## config.mk

```make
export PLATFORM = asap7
export DESIGN_NAME = prefetch_queue
export DESIGN_NICKNAME = d
export VERILOG_FILES = /design/src/rtl/v6502_pkg.sv /design/src/rtl/pfq_ram.sv /design/src/rtl/prefetch_queue.sv
export SDC_FILE = /design/constraint.sdc
export NUM_CORES = 1
export LEC_CHECK = 0
export BUFFER_PORTS_ARGS = -buffer_cell BUFx3_ASAP7_75t_R
export CORE_AREA = 1 1 25.4 25.6
export CORNER = WC
export CTS_CLUSTER_DIAMETER = 50
export DETAILED_ROUTE_END_ITERATION = 10
export DIE_AREA = 0 0 26.4 26.6
export GPL_TIMING_DRIVEN = 1
export SLEW_MARGIN = 20
export SYNTH_ARGS = -nofsm -noshare
export SYNTH_HDL_FRONTEND = slang
export SYNTH_SLANG_ARGS = --single-unit
```

## constraint.sdc

```tcl
# times in ps, capacitances in fF
create_clock -name clk -period 1880 [get_ports clk]
set_input_delay 0 -clock clk [delete_from_list [all_inputs] [get_ports clk]]
set_output_delay 0 -clock clk [all_outputs]
set_load 1 [all_outputs]
```

## src/rtl/v6502_pkg.sv

```systemverilog
// Shared widths and the fetch-state enum for the 6502 front end.
package v6502_pkg;

    localparam int unsigned PC_W      = 16;
    localparam int unsigned BYTE_W    = 8;
    localparam int unsigned PFQ_DEPTH = 16;
    localparam int unsigned PTR_W     = 4;
    localparam int unsigned CNT_W     = 5;

    typedef enum logic [1:0] {
        IDLE = 2'd0,
        WAIT = 2'd1,
        DROP = 2'd2
    } fetch_state_e;

endpackage

```

## src/rtl/pfq_ram.sv

```systemverilog
// 16x8 byte store for the prefetch queue: one synchronous write port and
// three asynchronous read ports. Contents are deliberately not reset.
module pfq_ram
    import v6502_pkg::*;
(
    input  logic              clk_i,
    input  logic              we_i,
    input  logic [PTR_W-1:0]  waddr_i,
    input  logic [BYTE_W-1:0] wdata_i,
    input  logic [PTR_W-1:0]  raddr0_i,
    input  logic [PTR_W-1:0]  raddr1_i,
    input  logic [PTR_W-1:0]  raddr2_i,
    output logic [BYTE_W-1:0] rdata0_o,
    output logic [BYTE_W-1:0] rdata1_o,
    output logic [BYTE_W-1:0] rdata2_o
);

    logic [BYTE_W-1:0] mem_q [PFQ_DEPTH];

    always_ff @(posedge clk_i) begin
        if (we_i) begin
            mem_q[waddr_i] <= wdata_i;
        end
    end

    assign rdata0_o = mem_q[raddr0_i];
    assign rdata1_o = mem_q[raddr1_i];
    assign rdata2_o = mem_q[raddr2_i];

endmodule

```

## src/rtl/prefetch_queue.sv

```systemverilog
// Byte prefetch queue feeding the decoder, with a single-outstanding-read fetch FSM.
// Optional deq_err output is built when PREFETCH_DEQ_CHECK_EN is defined.
module prefetch_queue
    import v6502_pkg::*;
#(
    parameter logic [PC_W-1:0] RESET_PC = 16'h0000,
    parameter int unsigned     DEPTH    = 16
) (
    input  logic              clk,
    input  logic              reset,
    output logic              mem_req,
    output logic [PC_W-1:0]   mem_addr,
    input  logic [BYTE_W-1:0] mem_rdata,
    input  logic              mem_valid,
    input  logic              flush,
    input  logic [PC_W-1:0]   flush_pc,
    input  logic              deq,
    input  logic [1:0]        deq_len,
`ifdef PREFETCH_DEQ_CHECK_EN
    output logic              deq_err,
`endif
    output logic [BYTE_W-1:0] out_b0,
    output logic [BYTE_W-1:0] out_b1,
    output logic [BYTE_W-1:0] out_b2,
    output logic [CNT_W-1:0]  out_count,
    output logic [PC_W-1:0]   out_pc
);

    localparam logic [CNT_W-1:0] FULL_CNT = CNT_W'(DEPTH);

    fetch_state_e state_q, state_d;

    logic [PTR_W-1:0] rd_ptr_q, rd_ptr_d;
    logic [PTR_W-1:0] wr_ptr_q, wr_ptr_d;
    logic [CNT_W-1:0] count_q, count_d;
    logic [PC_W-1:0]  fetch_pc_q, fetch_pc_d;
    logic [PC_W-1:0]  out_pc_q, out_pc_d;
    logic [PC_W-1:0]  drop_addr_q, drop_addr_d;

    logic             push;
    logic             deq_ok;
    logic [CNT_W-1:0] deq_amt;

    logic [BYTE_W-1:0] rd0, rd1, rd2;

    assign deq_amt = {{(CNT_W-2){1'b0}}, deq_len};
    // Flush wins over both push and deq; an ignored deq leaves everything untouched.
    assign push    = (state_q == WAIT) && mem_valid && !flush;
    assign deq_ok  = deq && !flush && (deq_amt <= count_q);

    // ------------------------------------------------------------------
    // Datapath next state
    // ------------------------------------------------------------------
    always_comb begin
        rd_ptr_d    = rd_ptr_q;
        wr_ptr_d    = wr_ptr_q;
        count_d     = count_q;
        fetch_pc_d  = fetch_pc_q;
        out_pc_d    = out_pc_q;
        drop_addr_d = drop_addr_q;

        if (flush) begin
            rd_ptr_d   = '0;
            wr_ptr_d   = '0;
            count_d    = '0;
            fetch_pc_d = flush_pc;
            out_pc_d   = flush_pc;
        end else begin
            if (push) begin
                wr_ptr_d   = wr_ptr_q + PTR_W'(1);
                fetch_pc_d = fetch_pc_q + PC_W'(1);
            end
            if (deq_ok) begin
                rd_ptr_d = rd_ptr_q + {{(PTR_W-2){1'b0}}, deq_len};
                out_pc_d = out_pc_q + {{(PC_W-2){1'b0}}, deq_len};
            end
            count_d = count_q + CNT_W'(push) - (deq_ok ? deq_amt : '0);
        end

        // The abandoned read keeps its address on the bus until it returns.
        if ((state_q == WAIT) && flush && !mem_valid) begin
            drop_addr_d = fetch_pc_q;
        end
    end

    always_ff @(posedge clk or posedge reset) begin
        if (reset) begin
            rd_ptr_q    <= '0;
            wr_ptr_q    <= '0;
            count_q     <= '0;
            fetch_pc_q  <= RESET_PC;
            out_pc_q    <= RESET_PC;
            drop_addr_q <= RESET_PC;
        end else begin
            rd_ptr_q    <= rd_ptr_d;
            wr_ptr_q    <= wr_ptr_d;
            count_q     <= count_d;
            fetch_pc_q  <= fetch_pc_d;
            out_pc_q    <= out_pc_d;
            drop_addr_q <= drop_addr_d;
        end
    end

    // ------------------------------------------------------------------
    // Fetch FSM
    // ------------------------------------------------------------------
    always_ff @(posedge clk or posedge reset) begin
        if (reset) begin
            state_q <= IDLE;
        end else begin
            state_q <= state_d;
        end
    end

    always_comb begin
        state_d = state_q;
        unique case (state_q)
            IDLE: begin
                if (flush || (count_q < FULL_CNT)) begin
                    state_d = WAIT;
                end
            end
            WAIT: begin
                if (mem_valid) begin
                    state_d = (count_d < FULL_CNT) ? WAIT : IDLE;
                end else if (flush) begin
                    state_d = DROP;
                end
            end
            DROP: begin
                if (mem_valid) begin
                    state_d = IDLE;
                end
            end
            default: state_d = IDLE;
        endcase
    end

    always_comb begin
        mem_req  = (state_q != IDLE);
        mem_addr = (state_q == DROP) ? drop_addr_q : fetch_pc_q;
    end

    // ------------------------------------------------------------------
    // Storage and decoder-facing outputs
    // ------------------------------------------------------------------
    pfq_ram u_ram (
        .clk_i    (clk),
        .we_i     (push),
        .waddr_i  (wr_ptr_q),
        .wdata_i  (mem_rdata),
        .raddr0_i (rd_ptr_q),
        .raddr1_i (rd_ptr_q + PTR_W'(1)),
        .raddr2_i (rd_ptr_q + PTR_W'(2)),
        .rdata0_o (rd0),
        .rdata1_o (rd1),
        .rdata2_o (rd2)
    );

    // Slots beyond the held byte count read as zero rather than stale RAM.
    assign out_b0    = (count_q > CNT_W'(0)) ? rd0 : '0;
    assign out_b1    = (count_q > CNT_W'(1)) ? rd1 : '0;
    assign out_b2    = (count_q > CNT_W'(2)) ? rd2 : '0;
    assign out_count = count_q;
    assign out_pc    = out_pc_q;

`ifdef PREFETCH_DEQ_CHECK_EN
    logic deq_err_q;

    always_ff @(posedge clk or posedge reset) begin
        if (reset) begin
            deq_err_q <= 1'b0;
        end else begin
            deq_err_q <= deq && !flush && (deq_amt > count_q);
        end
    end

    assign deq_err = deq_err_q;
`endif

endmodule

```

# After elaboration in Yosys (flattened, before gate mapping)
# Memories as Yosys holds them, arrays and structs flattened.
# Cells that the tools add are included.
[totals] n_memories=1 mem_bits_rw=128 elab_cells=63 regBits=63 input_bits=31
[op_classes] n_lt_le_gt_ge=6 eq_ne=5 reduce_logical=14 muxes=22 n_addsub=8
[memory_table] name="u_ram.mem_q" words=16 width=8 rd=3 rd_clocked_by_memory_dff=0 write_ports=1 line_no="pfq_ram.sv:18" rtl="logic [BYTE_W-1:0] mem_q [PFQ_DEPTH];"
[op_table] op="2-to-1 mux 16 bit" n=5
[op_table] op="2-to-1 mux 8 bit" n=3
[op_table] op="adder 16 x 1 -> 16 bit, second input constant" n=1
[op_table] op="adder 16 x 2 -> 16 bit" n=1
[op_table] op="2-to-1 mux 4 bit" n=4
[op_table] op="greater-than comparator 5 x 1 -> 1 bit, second input constant" n=2
[op_table] op="< comparator 5 bit, second input constant" n=2
[op_table] op="2-to-1 mux 2 bit" n=5
[op_table] op="adder 4 x 1 -> 4 bit, second input constant" n=2
[op_table] op="logical AND 1 bit" n=6
[op_table] op="one-hot mux 2 bit (3 select lines)" n=1
[op_table] op="nonzero test 2 bit" n=3
[op_table] op="adder 5 x 1 -> 5 bit" n=1
[op_table] op="greater-than comparator 5 x 2 -> 1 bit, second input constant" n=1
[op_table] op="<= comparator 2 x 5 -> 1 bit" n=1
[op_table] op="2-to-1 mux 5 bit" n=1
[op_table] op="subtractor 5 x 2 -> 5 bit" n=1
[op_table] op="adder 4 x 2 -> 4 bit" n=1
[op_table] op="adder 4 x 2 -> 4 bit, second input constant" n=1
[op_table] op="!= test 2 bit, second input constant" n=2
[op_table] op="2-to-1 mux 1 bit" n=3
[op_table] op="!= test 3 bit, second input constant" n=1
[op_table] op="AND reduction 3 bit" n=1
[op_table] op="== test 2 x 1 -> 1 bit, second input constant" n=1
[op_table] op="other kinds (4)" n=5

# Logic depth before layout (Yosys ltp)
# Gate-level depths: netlist of the first run.
[logic_depth] depth_word=10 depth_mapped=11 mapped_depth_nobuf=10

# Modules after synthesis
# From an unflattened synthesis of the first run, not the netlist that was laid out.
[hier_totals] hier_cells=1507 area_unflattened_um2=189.176
[modules_own_cells] mod="pfq_ram" seq_area_each_um2=37.325 area_per_inst_um2=128.275 instances=1 cells_each=1052
[modules_own_cells] mod="prefetch_queue" seq_area_each_um2=23.882 area_per_inst_um2=60.901 instances=1 cells_each=455

# Least setup slack after synthesis of the first run
# OpenSTA, ideal clock, no wires.
[synth_timing] path_type="register to register" startpoint="register count_q[1], in the netlist out_count[1]" endpoint="register state_q[0]" path_slack_ps=1258.8 period_less_slack_ps=621.2 stages_incl_launch_ff=11 required_ps=1844.6 t_arrival_ps=585.8 cell_sequence="DFFASRHQNx1 -> BUFx2 -> AO22x1 -> NAND3x1 -> AND3x1 -> XOR2x2 -> NAND2x1 -> FAx1 -> AND5x1 -> OR5x1 -> AND3x1"
[synth_via] elab_chain_cells=9 word_cells_on_any_way=14 classes_between="add/sub: 2; order compare: 3; eq/ne: 1; mux: 5; reduce/logical: 3"
[synth_rtl] item="from (decl)" line_no="prefetch_queue.sv:35" rtl="logic [CNT_W-1:0] count_q, count_d;"
[synth_rtl] item="from (signal assigned)" line_no="prefetch_queue.sv:97" rtl="count_q <= count_d;"
[synth_rtl] item="<= comparator 2 x 5 -> 1 bit" line_no="prefetch_queue.sv:49" rtl="assign deq_ok = deq && !flush && (deq_amt <= count_q);"
[synth_rtl] item="logical AND 1 bit" line_no="prefetch_queue.sv:49"
[synth_rtl] item="2-to-1 mux 2 bit" line_no="prefetch_queue.sv:77" rtl="count_d = count_q + CNT_W'(push) - (deq_ok ? deq_amt : '0);"
[synth_rtl] item="subtractor 5 x 2 -> 5 bit" line_no="prefetch_queue.sv:77"
[synth_rtl] item="2-to-1 mux 5 bit" line_no="prefetch_queue.sv:62" rtl="if (flush) begin"
[synth_rtl] item="< comparator 5 bit" line_no="prefetch_queue.sv:125" rtl="state_d = (count_d < FULL_CNT) ? WAIT : IDLE;"
[synth_rtl] item="2-to-1 mux 1 bit" line_no="prefetch_queue.sv:125"
[synth_rtl] item="2-to-1 mux 2 bit" line_no="prefetch_queue.sv:124" rtl="if (mem_valid) begin"
[synth_rtl] item="one-hot mux 2 bit (3 select lines)" line_no="prefetch_queue.sv:117" rtl="unique case (state_q)"
[synth_rtl] item="to (signal assigned)" line_no="prefetch_queue.sv:111" rtl="state_q <= state_d;"
[synth_rtl] item="to (decl)" line_no="prefetch_queue.sv:31" rtl="fetch_state_e state_q, state_d;"
# Parallel ways exist; a longest one is shown, timed or not.
# A chain may end at the register's enable or synchronous reset.

# Worst setup path in the final report of the first run
[layout_timing] startpoint="register rd_ptr_q[1]" endpoint="output port out_b2[2]"
[layout_via] elab_chain_cells=3
[layout_rtl] item="from (decl)" line_no="prefetch_queue.sv:33" rtl="logic [PTR_W-1:0] rd_ptr_q, rd_ptr_d;"
[layout_rtl] item="from (signal assigned)" line_no="prefetch_queue.sv:95" rtl="rd_ptr_q <= rd_ptr_d;"
[layout_rtl] item="adder 4 x 2 -> 4 bit" line_no="prefetch_queue.sv:154" rtl=".raddr2_i (rd_ptr_q + PTR_W'(2)),"
[layout_rtl] item="memory (16 x 8 bit)"
[layout_rtl] item="2-to-1 mux 8 bit" line_no="prefetch_queue.sv:163" rtl="assign out_b2 = (count_q > CNT_W'(2)) ? rd2 : '0;"
[layout_rtl] item="to (decl)" line_no="prefetch_queue.sv:24" rtl="output logic [BYTE_W-1:0] out_b2,"
# Every way passes these cells.

==> run summary, run 1 <==
vias - 14,080
setup bufs post-CTS - 0
Layout Cells excl Fill - 1,817
Hold Slack - 5.73 ps
slew margin rel. - 0.201
placed insts - 1,671
hold depth - 4
ANT cells - 0
Hold Path End - u_ram.mem_q[15][6]
arrival time worst endpoint - 869 ps
I/O Buffers - 92
Worst VDD drop - 1.00 mV
Yosys cell types - 34
YS warnings - 1
Clock Sinks - 191
CTS tree - built
sequential element share of the synthesized area - 0.346
Syn Area/Cell - 0.123 um2
P&R area growth vs syn - 14.1%
full die area - 702 um2
number of nets with antenna violations after routing - 0
register bit count reported by yosys - 191
most frequent cells in the layout - NAND2x1, AO21x1, DFFHQNx1
pin count of the biggest net entering global routing - 107
commonest non-fill, non-tap cell in the layout - NAND2x1
Net Switching - 0.000167 W
Pint - 0.000287 W
clk_skew - 11.7 ps
GP Congestion - 0.593
Setup TNS - 0 ps
GRT Total Usage - 0.0765
share of the synthesized area in the top cell type - 0.211
Worst Tran Pin Value - 256 ps
global-route wire length before repair - 6790 um
Overflow after GRT - 0
Die Y - 26.6 um
critical path data required time - 1880 ps
Syn Inst Count - 1,442
vias in the first global route - 12,448
Hold Crit Class - input port to flip-flop
Final WS setup - 1011 ps
hold wc startpoint - mem_rdata[6]
CP endpoint kind - output pin
final core occ - 0.341
crit path time final - 869 ps
Seq pwr share - 0.304
WL final - 4490 um
DRT iter0 DRCs - 375
maximum clock frequency - 1150 MHz
Worst Reg-to-Reg Cells - 10
Leak - 2360 nW
htree depth - 4
Crit Path Category - flip-flop to output pin
dominant cells by area after synthesis - DFFHQNx1, DFFASRHQNx1, NAND2x1
Reg2Reg Setup Slack - 1097 ps
Clk pin slew, worst setup/hold paths - 22 ps
clock latency on the worst-skew pair - 119 ps
# IOs - 93
Root Buffer - BUFx8
final net count - 1,658
Clock power frac - 0.211
Cell Rows - 90
RSZ-0062 raised after global routing - no
Hold Vio Cnt, Final - 0
share of cells above drive strength 1 - 0.348
PwrDens - 2270 nW/um2
hold_buf cts - 105
deepest clock path buffer count - 2
Vias/cell - 7.75
status - complete, no violations
reg2reg end - state_q[0]
Comb power frac - 0.485
drc violations - 0
CTS Buf Count - 17
mean routed wirelength per cell - 2.47 um
sw frac - 0.366
worst r2r src - state_q[1]
worst-path fanout max - 106
core area - 592 um2
Tcrit/Tclk final - 0.462
cell area after synthesis - 177 um2
CP Launch Type - flip-flop
Initial Util - 0.299
# setup viols final - 0
Slew Viols, Final - 0
DP HPWL - 3120 um
DR pass1 iterations - 4
pre-CTS setup slack - 1107 ps
Yosys top cell by area - DFFHQNx1
die width - 26.4 um
max-cap violations - 0
==> per-stage QoR <==
step                instance area, um2  total power (W)
global route                       202         0.000472
CTS                                201         0.000456
detailed placement                 185         0.000356
global placement                   184         0.000354
finish                             202         0.000457
floorplan                          179         0.000309
==> worst max-delay path: stages (launching register included) <==
cell         delay (ps)
DFFASRHQNx1         112
BUFx6f              120
BUFx3               143
OAI21x1              77
NAND2x1              83
AO221x1              54
AO21x1               27
AND3x1               50
BUFx3                34
==> worst max path at each step <==
| stage | start | endpoint | cells past startpoint |
|---|---|---|---|
| finish | rd_ptr_q[1] | out_b2[2] | 8 |
| global route | rd_ptr_q[1] | out_b2[2] | 8 |
| CTS | rd_ptr_q[1] | out_b2[2] | 8 |
| detailed placement | state_q[1] | state_q[0] | 10 |
| global placement | state_q[1] | state_q[0] | 10 |
| floorplan | out_count[1] | state_q[0] | 10 |
==> Yosys cell counts <==
cell type / count
NAND2x1: 194
AO21x1: 147
DFFHQNx1: 128
INVx1: 115
OA21x2: 109
BUFx2: 107
OA211x2: 99
AND3x1: 74
DFFASRHQNx1: 63
OR3x1: 58
NOR2x1: 57
AOI21x1: 52
AND2x2: 48
AO221x1: 30
OAI21x1: 29
BUFx3: 21
OR2x2: 19
XNOR2x2: 15
AO32x1: 14
AND4x1: 11
OR4x1: 11
OR5x1: 11
XOR2x2: 11
AND5x1: 3
FAx1: 3
AO22x1: 2
AOI211x1: 2
NOR3x1: 2
OA22x2: 2
AND5x2: 1
BUFx4f: 1
INVx2: 1
NAND3x1: 1
TIEHIx1: 1
==> power by group through the flow <==
stage,Combinational [W],Sequential [W],Clock [W]
2_1_floorplan,0.000172,0.000137,0
3_3_place_gp,0.000212,0.000142,0
3_5_place_dp,0.000214,0.000142,0
4_1_cts,0.000219,0.000140,0.0000973
5_1_grt,0.000231,0.000140,0.000101
6_report,0.000222,0.000139,0.0000965
==> metal layers <==
layer  wire, um  up-vias  global-route usage
M2         1750     7817               0.178
M4          460       73              0.0236
M5           68        0              0.0140
M7            0        -                   0
M6            0        0                   0
M1            -     5289                   -
M3         2220      901               0.156
==> layout make-up <==
type	instances	area (um2)
clock buffer	20	5.79
clock inverter	12	1.60
fill	2699	390
inverter	116	5.15
multi-input combinational	1005	101
sequential	191	61.2
tap	180	5.25
tie	63	2.76
timing repair buffer	230	19.3
==> state kept, by name, indices dropped and copies added, names as in the netlist <==
register,cells
u_ram.mem_q,128
drop_addr_q,16
fetch_pc_q,16
out_pc,16
out_count,5
rd_ptr_q,4
wr_ptr_q,4
state_q,2
==> cell families (layout without fill, tap and decap cells) <==
| family | count (synthesis) | count (layout) | share of synthesized area |
|---|---|---|---|
| AND/OR/NAND/NOR | 490 | 490 | 0.249 |
| AO/OA/AOI/OAI | 486 | 486 | 0.294 |
| buffers and inverters | 245 | 378 | 0.0840 |
| flip-flops | 191 | 191 | 0.346 |
| XOR/XNOR | 26 | 26 | 0.0236 |
| adder cells (fa/ha/maj) | 3 | 3 | 0.00346 |
| other | 1 | 63 | 0.000247 |
Note: power is estimated with default switching activity, not from simulation.
==> run 2, diff against run 1 <==
Settings changed: ABC_AREA from default to 1, CORE_AREA 1 1 25.4 25.6 to 1 1 25.3 25.5, DIE_AREA 0 0 26.4 26.6 to 0 0 26.3 26.5.
Clock period 1880 ps to 901 ps, I/O delays scaled along.
==> run 2 against run 1 <==
  * Combinational power rose by 91%
  * Core utilization shrank 0.063 points
  * Sequential share of layout area is 0.19 points higher
  * Flip-flop and latch count unchanged
  * Setup slack got worse by 910 ps
  * Non-clock buffer count is 5 higher
  * Synthesized area shrank 1.3%
  * Design area shrank 0.63%
  * Clock skew decreased by 1.8 ps
==> run summary, run 2 <==
status - complete, no violations
GRT Total Usage - 0.0795
Pint - 0.000571 W
hold wc startpoint - deq
critical path's top delay family - buffers and inverters
worst path bufs/invs - 4
CP endpoint kind - output pin
CP Launch Point - rd_ptr_q[0]
Hold Crit Class - input port to flip-flop
Setup TNS - 0 ps
Die Y - 26.5 um
Worst Tran Pin Value - 235 ps
worst-path fanout max - 69
Leak - 2390 nW
DP HPWL - 3270 um
Yosys cell types - 42
# IOs - 93
ANT cells - 0
Syn Area/Cell - 0.125 um2
most used cell, CP - AO21x1
Seq pwr share - 0.304
# setup viols final - 0
YS warnings - 1
CP Launch Type - flip-flop
RSZ-0062 raised after global routing - no
P&R area growth vs syn - 14.9%
clk_skew - 9.87 ps
Overflow after GRT - 0
Primary FF master, synth - DFFHQNx1
Syn Inst Count - 1,392
Post-synth top cells - AO21x1, NOR2x1, INVx1
DRT iter0 DRCs - 251
most frequent cells in the layout - AO21x1, NOR2x1, INVx1
CTS Buf Count - 17
clock latency on the worst-skew pair - 120 ps
htree depth - 4
Hold Vio Cnt, Final - 0
die width - 26.3 um
hold depth - 7
share of the synthesized area in the top cell type - 0.214
mean routed wirelength per cell - 2.58 um
Yosys top cell by area - DFFHQNx1
Crit path largest cell delay - 120 ps
Slew Viols, Final - 0
register bit count reported by yosys - 191
Clock Sinks - 191
Initial Util - 0.296
drc violations - 0
global-route wire length before repair - 6860 um
DR pass1 iterations - 4
CTS resizes - 0
final net count - 1,629
critical path data required time - 901 ps
Comb power frac - 0.465
max-cap violations - 0
WL final - 4610 um
slew margin rel. - 0.264
Cell Rows - 90
vias in the first global route - 11,808
Clock power frac - 0.231
GP Congestion - 0.600
crit path time final - 798 ps
Clk pin slew, worst setup/hold paths - 23 ps
worst path cell trace - BUFx5 > NAND2x1 > BUFx2 > INVx2 > AOI22x1 > OA21x2 > AO21x1 > AO21x1 > AOI21x1 > BUFx3
full die area - 697 um2
number of nets with antenna violations after routing - 0
Tcrit/Tclk final - 0.886
worst r2r src - state_q[0]
sequential element share of the synthesized area - 0.351
arrival time worst endpoint - 798 ps
async set or reset register ratio after synthesis - 0.330
cell area after synthesis - 175 um2
Net Switching - 0.000338 W
deepest clock path buffer count - 2
Root Buffer - BUFx8
Final Cell Area - 200 um2
setup bufs post-CTS - 0
maximum clock frequency - 1250 MHz
hold_buf cts - 100
sw frac - 0.371
Worst Reg-to-Reg Cells - 10
CTS tree - built
max FFs per register - 128
share of cells above drive strength 1 - 0.285
pin count of the biggest net entering global routing - 70
Crit Path Category - flip-flop to output pin
I/O Buffers - 92
CP Depth - 10
Worst path slowest cell - BUFx2
register bank with the most flops - u_ram.mem_q
commonest non-fill, non-tap cell in the layout - AO21x1
dominant cells by area after synthesis - DFFHQNx1, DFFASRHQNx1, AO21x1
Vias/cell - 7.60
core area - 589 um2
PwrDens - 4550 nW/um2
most common cell in the netlist - AO21x1
Area after DPL - 184 um2
Worst VDD drop - 1.95 mV
vias - 13,587
run 2: cell type report:
class                           count  area (um2)
Clock buffer                       20        6.15
Clock inverter                     12        2.03
Fill cell                        2778         389
Inverter                          145        6.56
Multi-Input combinational cell    942        96.6
Sequential cell                   191        61.2
Tap cell                          180        5.25
Tie cell                           63        2.76
Timing Repair Buffer              235        19.9
run 2: through the flow:
stage           util  hold slack, ps  setup WS, ps  cells  total power [W]
3_3_place_gp   0.309            35.7           253   1632         0.000691
2_1_floorplan      -            9.87           303   1454         0.000591
4_1_cts        0.338           0.961           112   1780         0.000912
5_1_grt        0.340            2.07          73.4   1788         0.000943
6_report       0.340            5.09           103   1788         0.000911
3_5_place_dp   0.312            35.9           236   1648         0.000695
run 2: worst paths after layout:
kind,slack (ps),end
max,103,out_b1[1]
min,5,out_count[1]
max reg2reg,257,out_count[3]
min reg2reg,101,u_ram.mem_q[12][4]
max in group asynchronous,742,out_pc[11]
min in group asynchronous,25,wr_ptr_q[3]
run 2: cells by family after synthesis:
family | after synthesis | synth area share
AO/OA/AOI/OAI | 537 | 0.337
other | 1 | 0.000251
flip-flops | 191 | 0.351
XOR/XNOR | 18 | 0.0165
buffers and inverters | 258 | 0.0954
adder cells (fa/ha/maj) | 3 | 0.00351
AND/OR/NAND/NOR | 384 | 0.197
run 2: routing by layer:
metal | wire length (um) | vias up | share of wire | global-route usage
M2 | 1880 | 7616 | 0.41 | 0.193
M7 | 0 | - | 0 | 0
M5 | 75 | 4 | 0.016 | 0.0177
M6 | 1 | 0 | 0.00022 | 0
M1 | - | 5060 | - | -
M3 | 2160 | 834 | 0.47 | 0.153
M4 | 482 | 73 | 0.10 | 0.0243
run 2: worst min-delay path: stages:
cell and delay (ps):
BUFx3 20, NAND2x1 13, AOI21x1 18, NAND2x1 19, NOR2x1 22, FAx1 22, AND2x2 31
run 2: power by group through the flow:
| stage | clock (W) | combinational (W) | sequential (W) |
|---|---|---|---|
| after floorplan | 0 | 0.000316 | 0.000275 |
| after global placement | 0 | 0.000409 | 0.000282 |
| after detailed placement | 0 | 0.000413 | 0.000282 |
| after CTS | 0.000213 | 0.000422 | 0.000277 |
| after global routing | 0.000220 | 0.000443 | 0.000280 |
| final | 0.000210 | 0.000424 | 0.000277 |
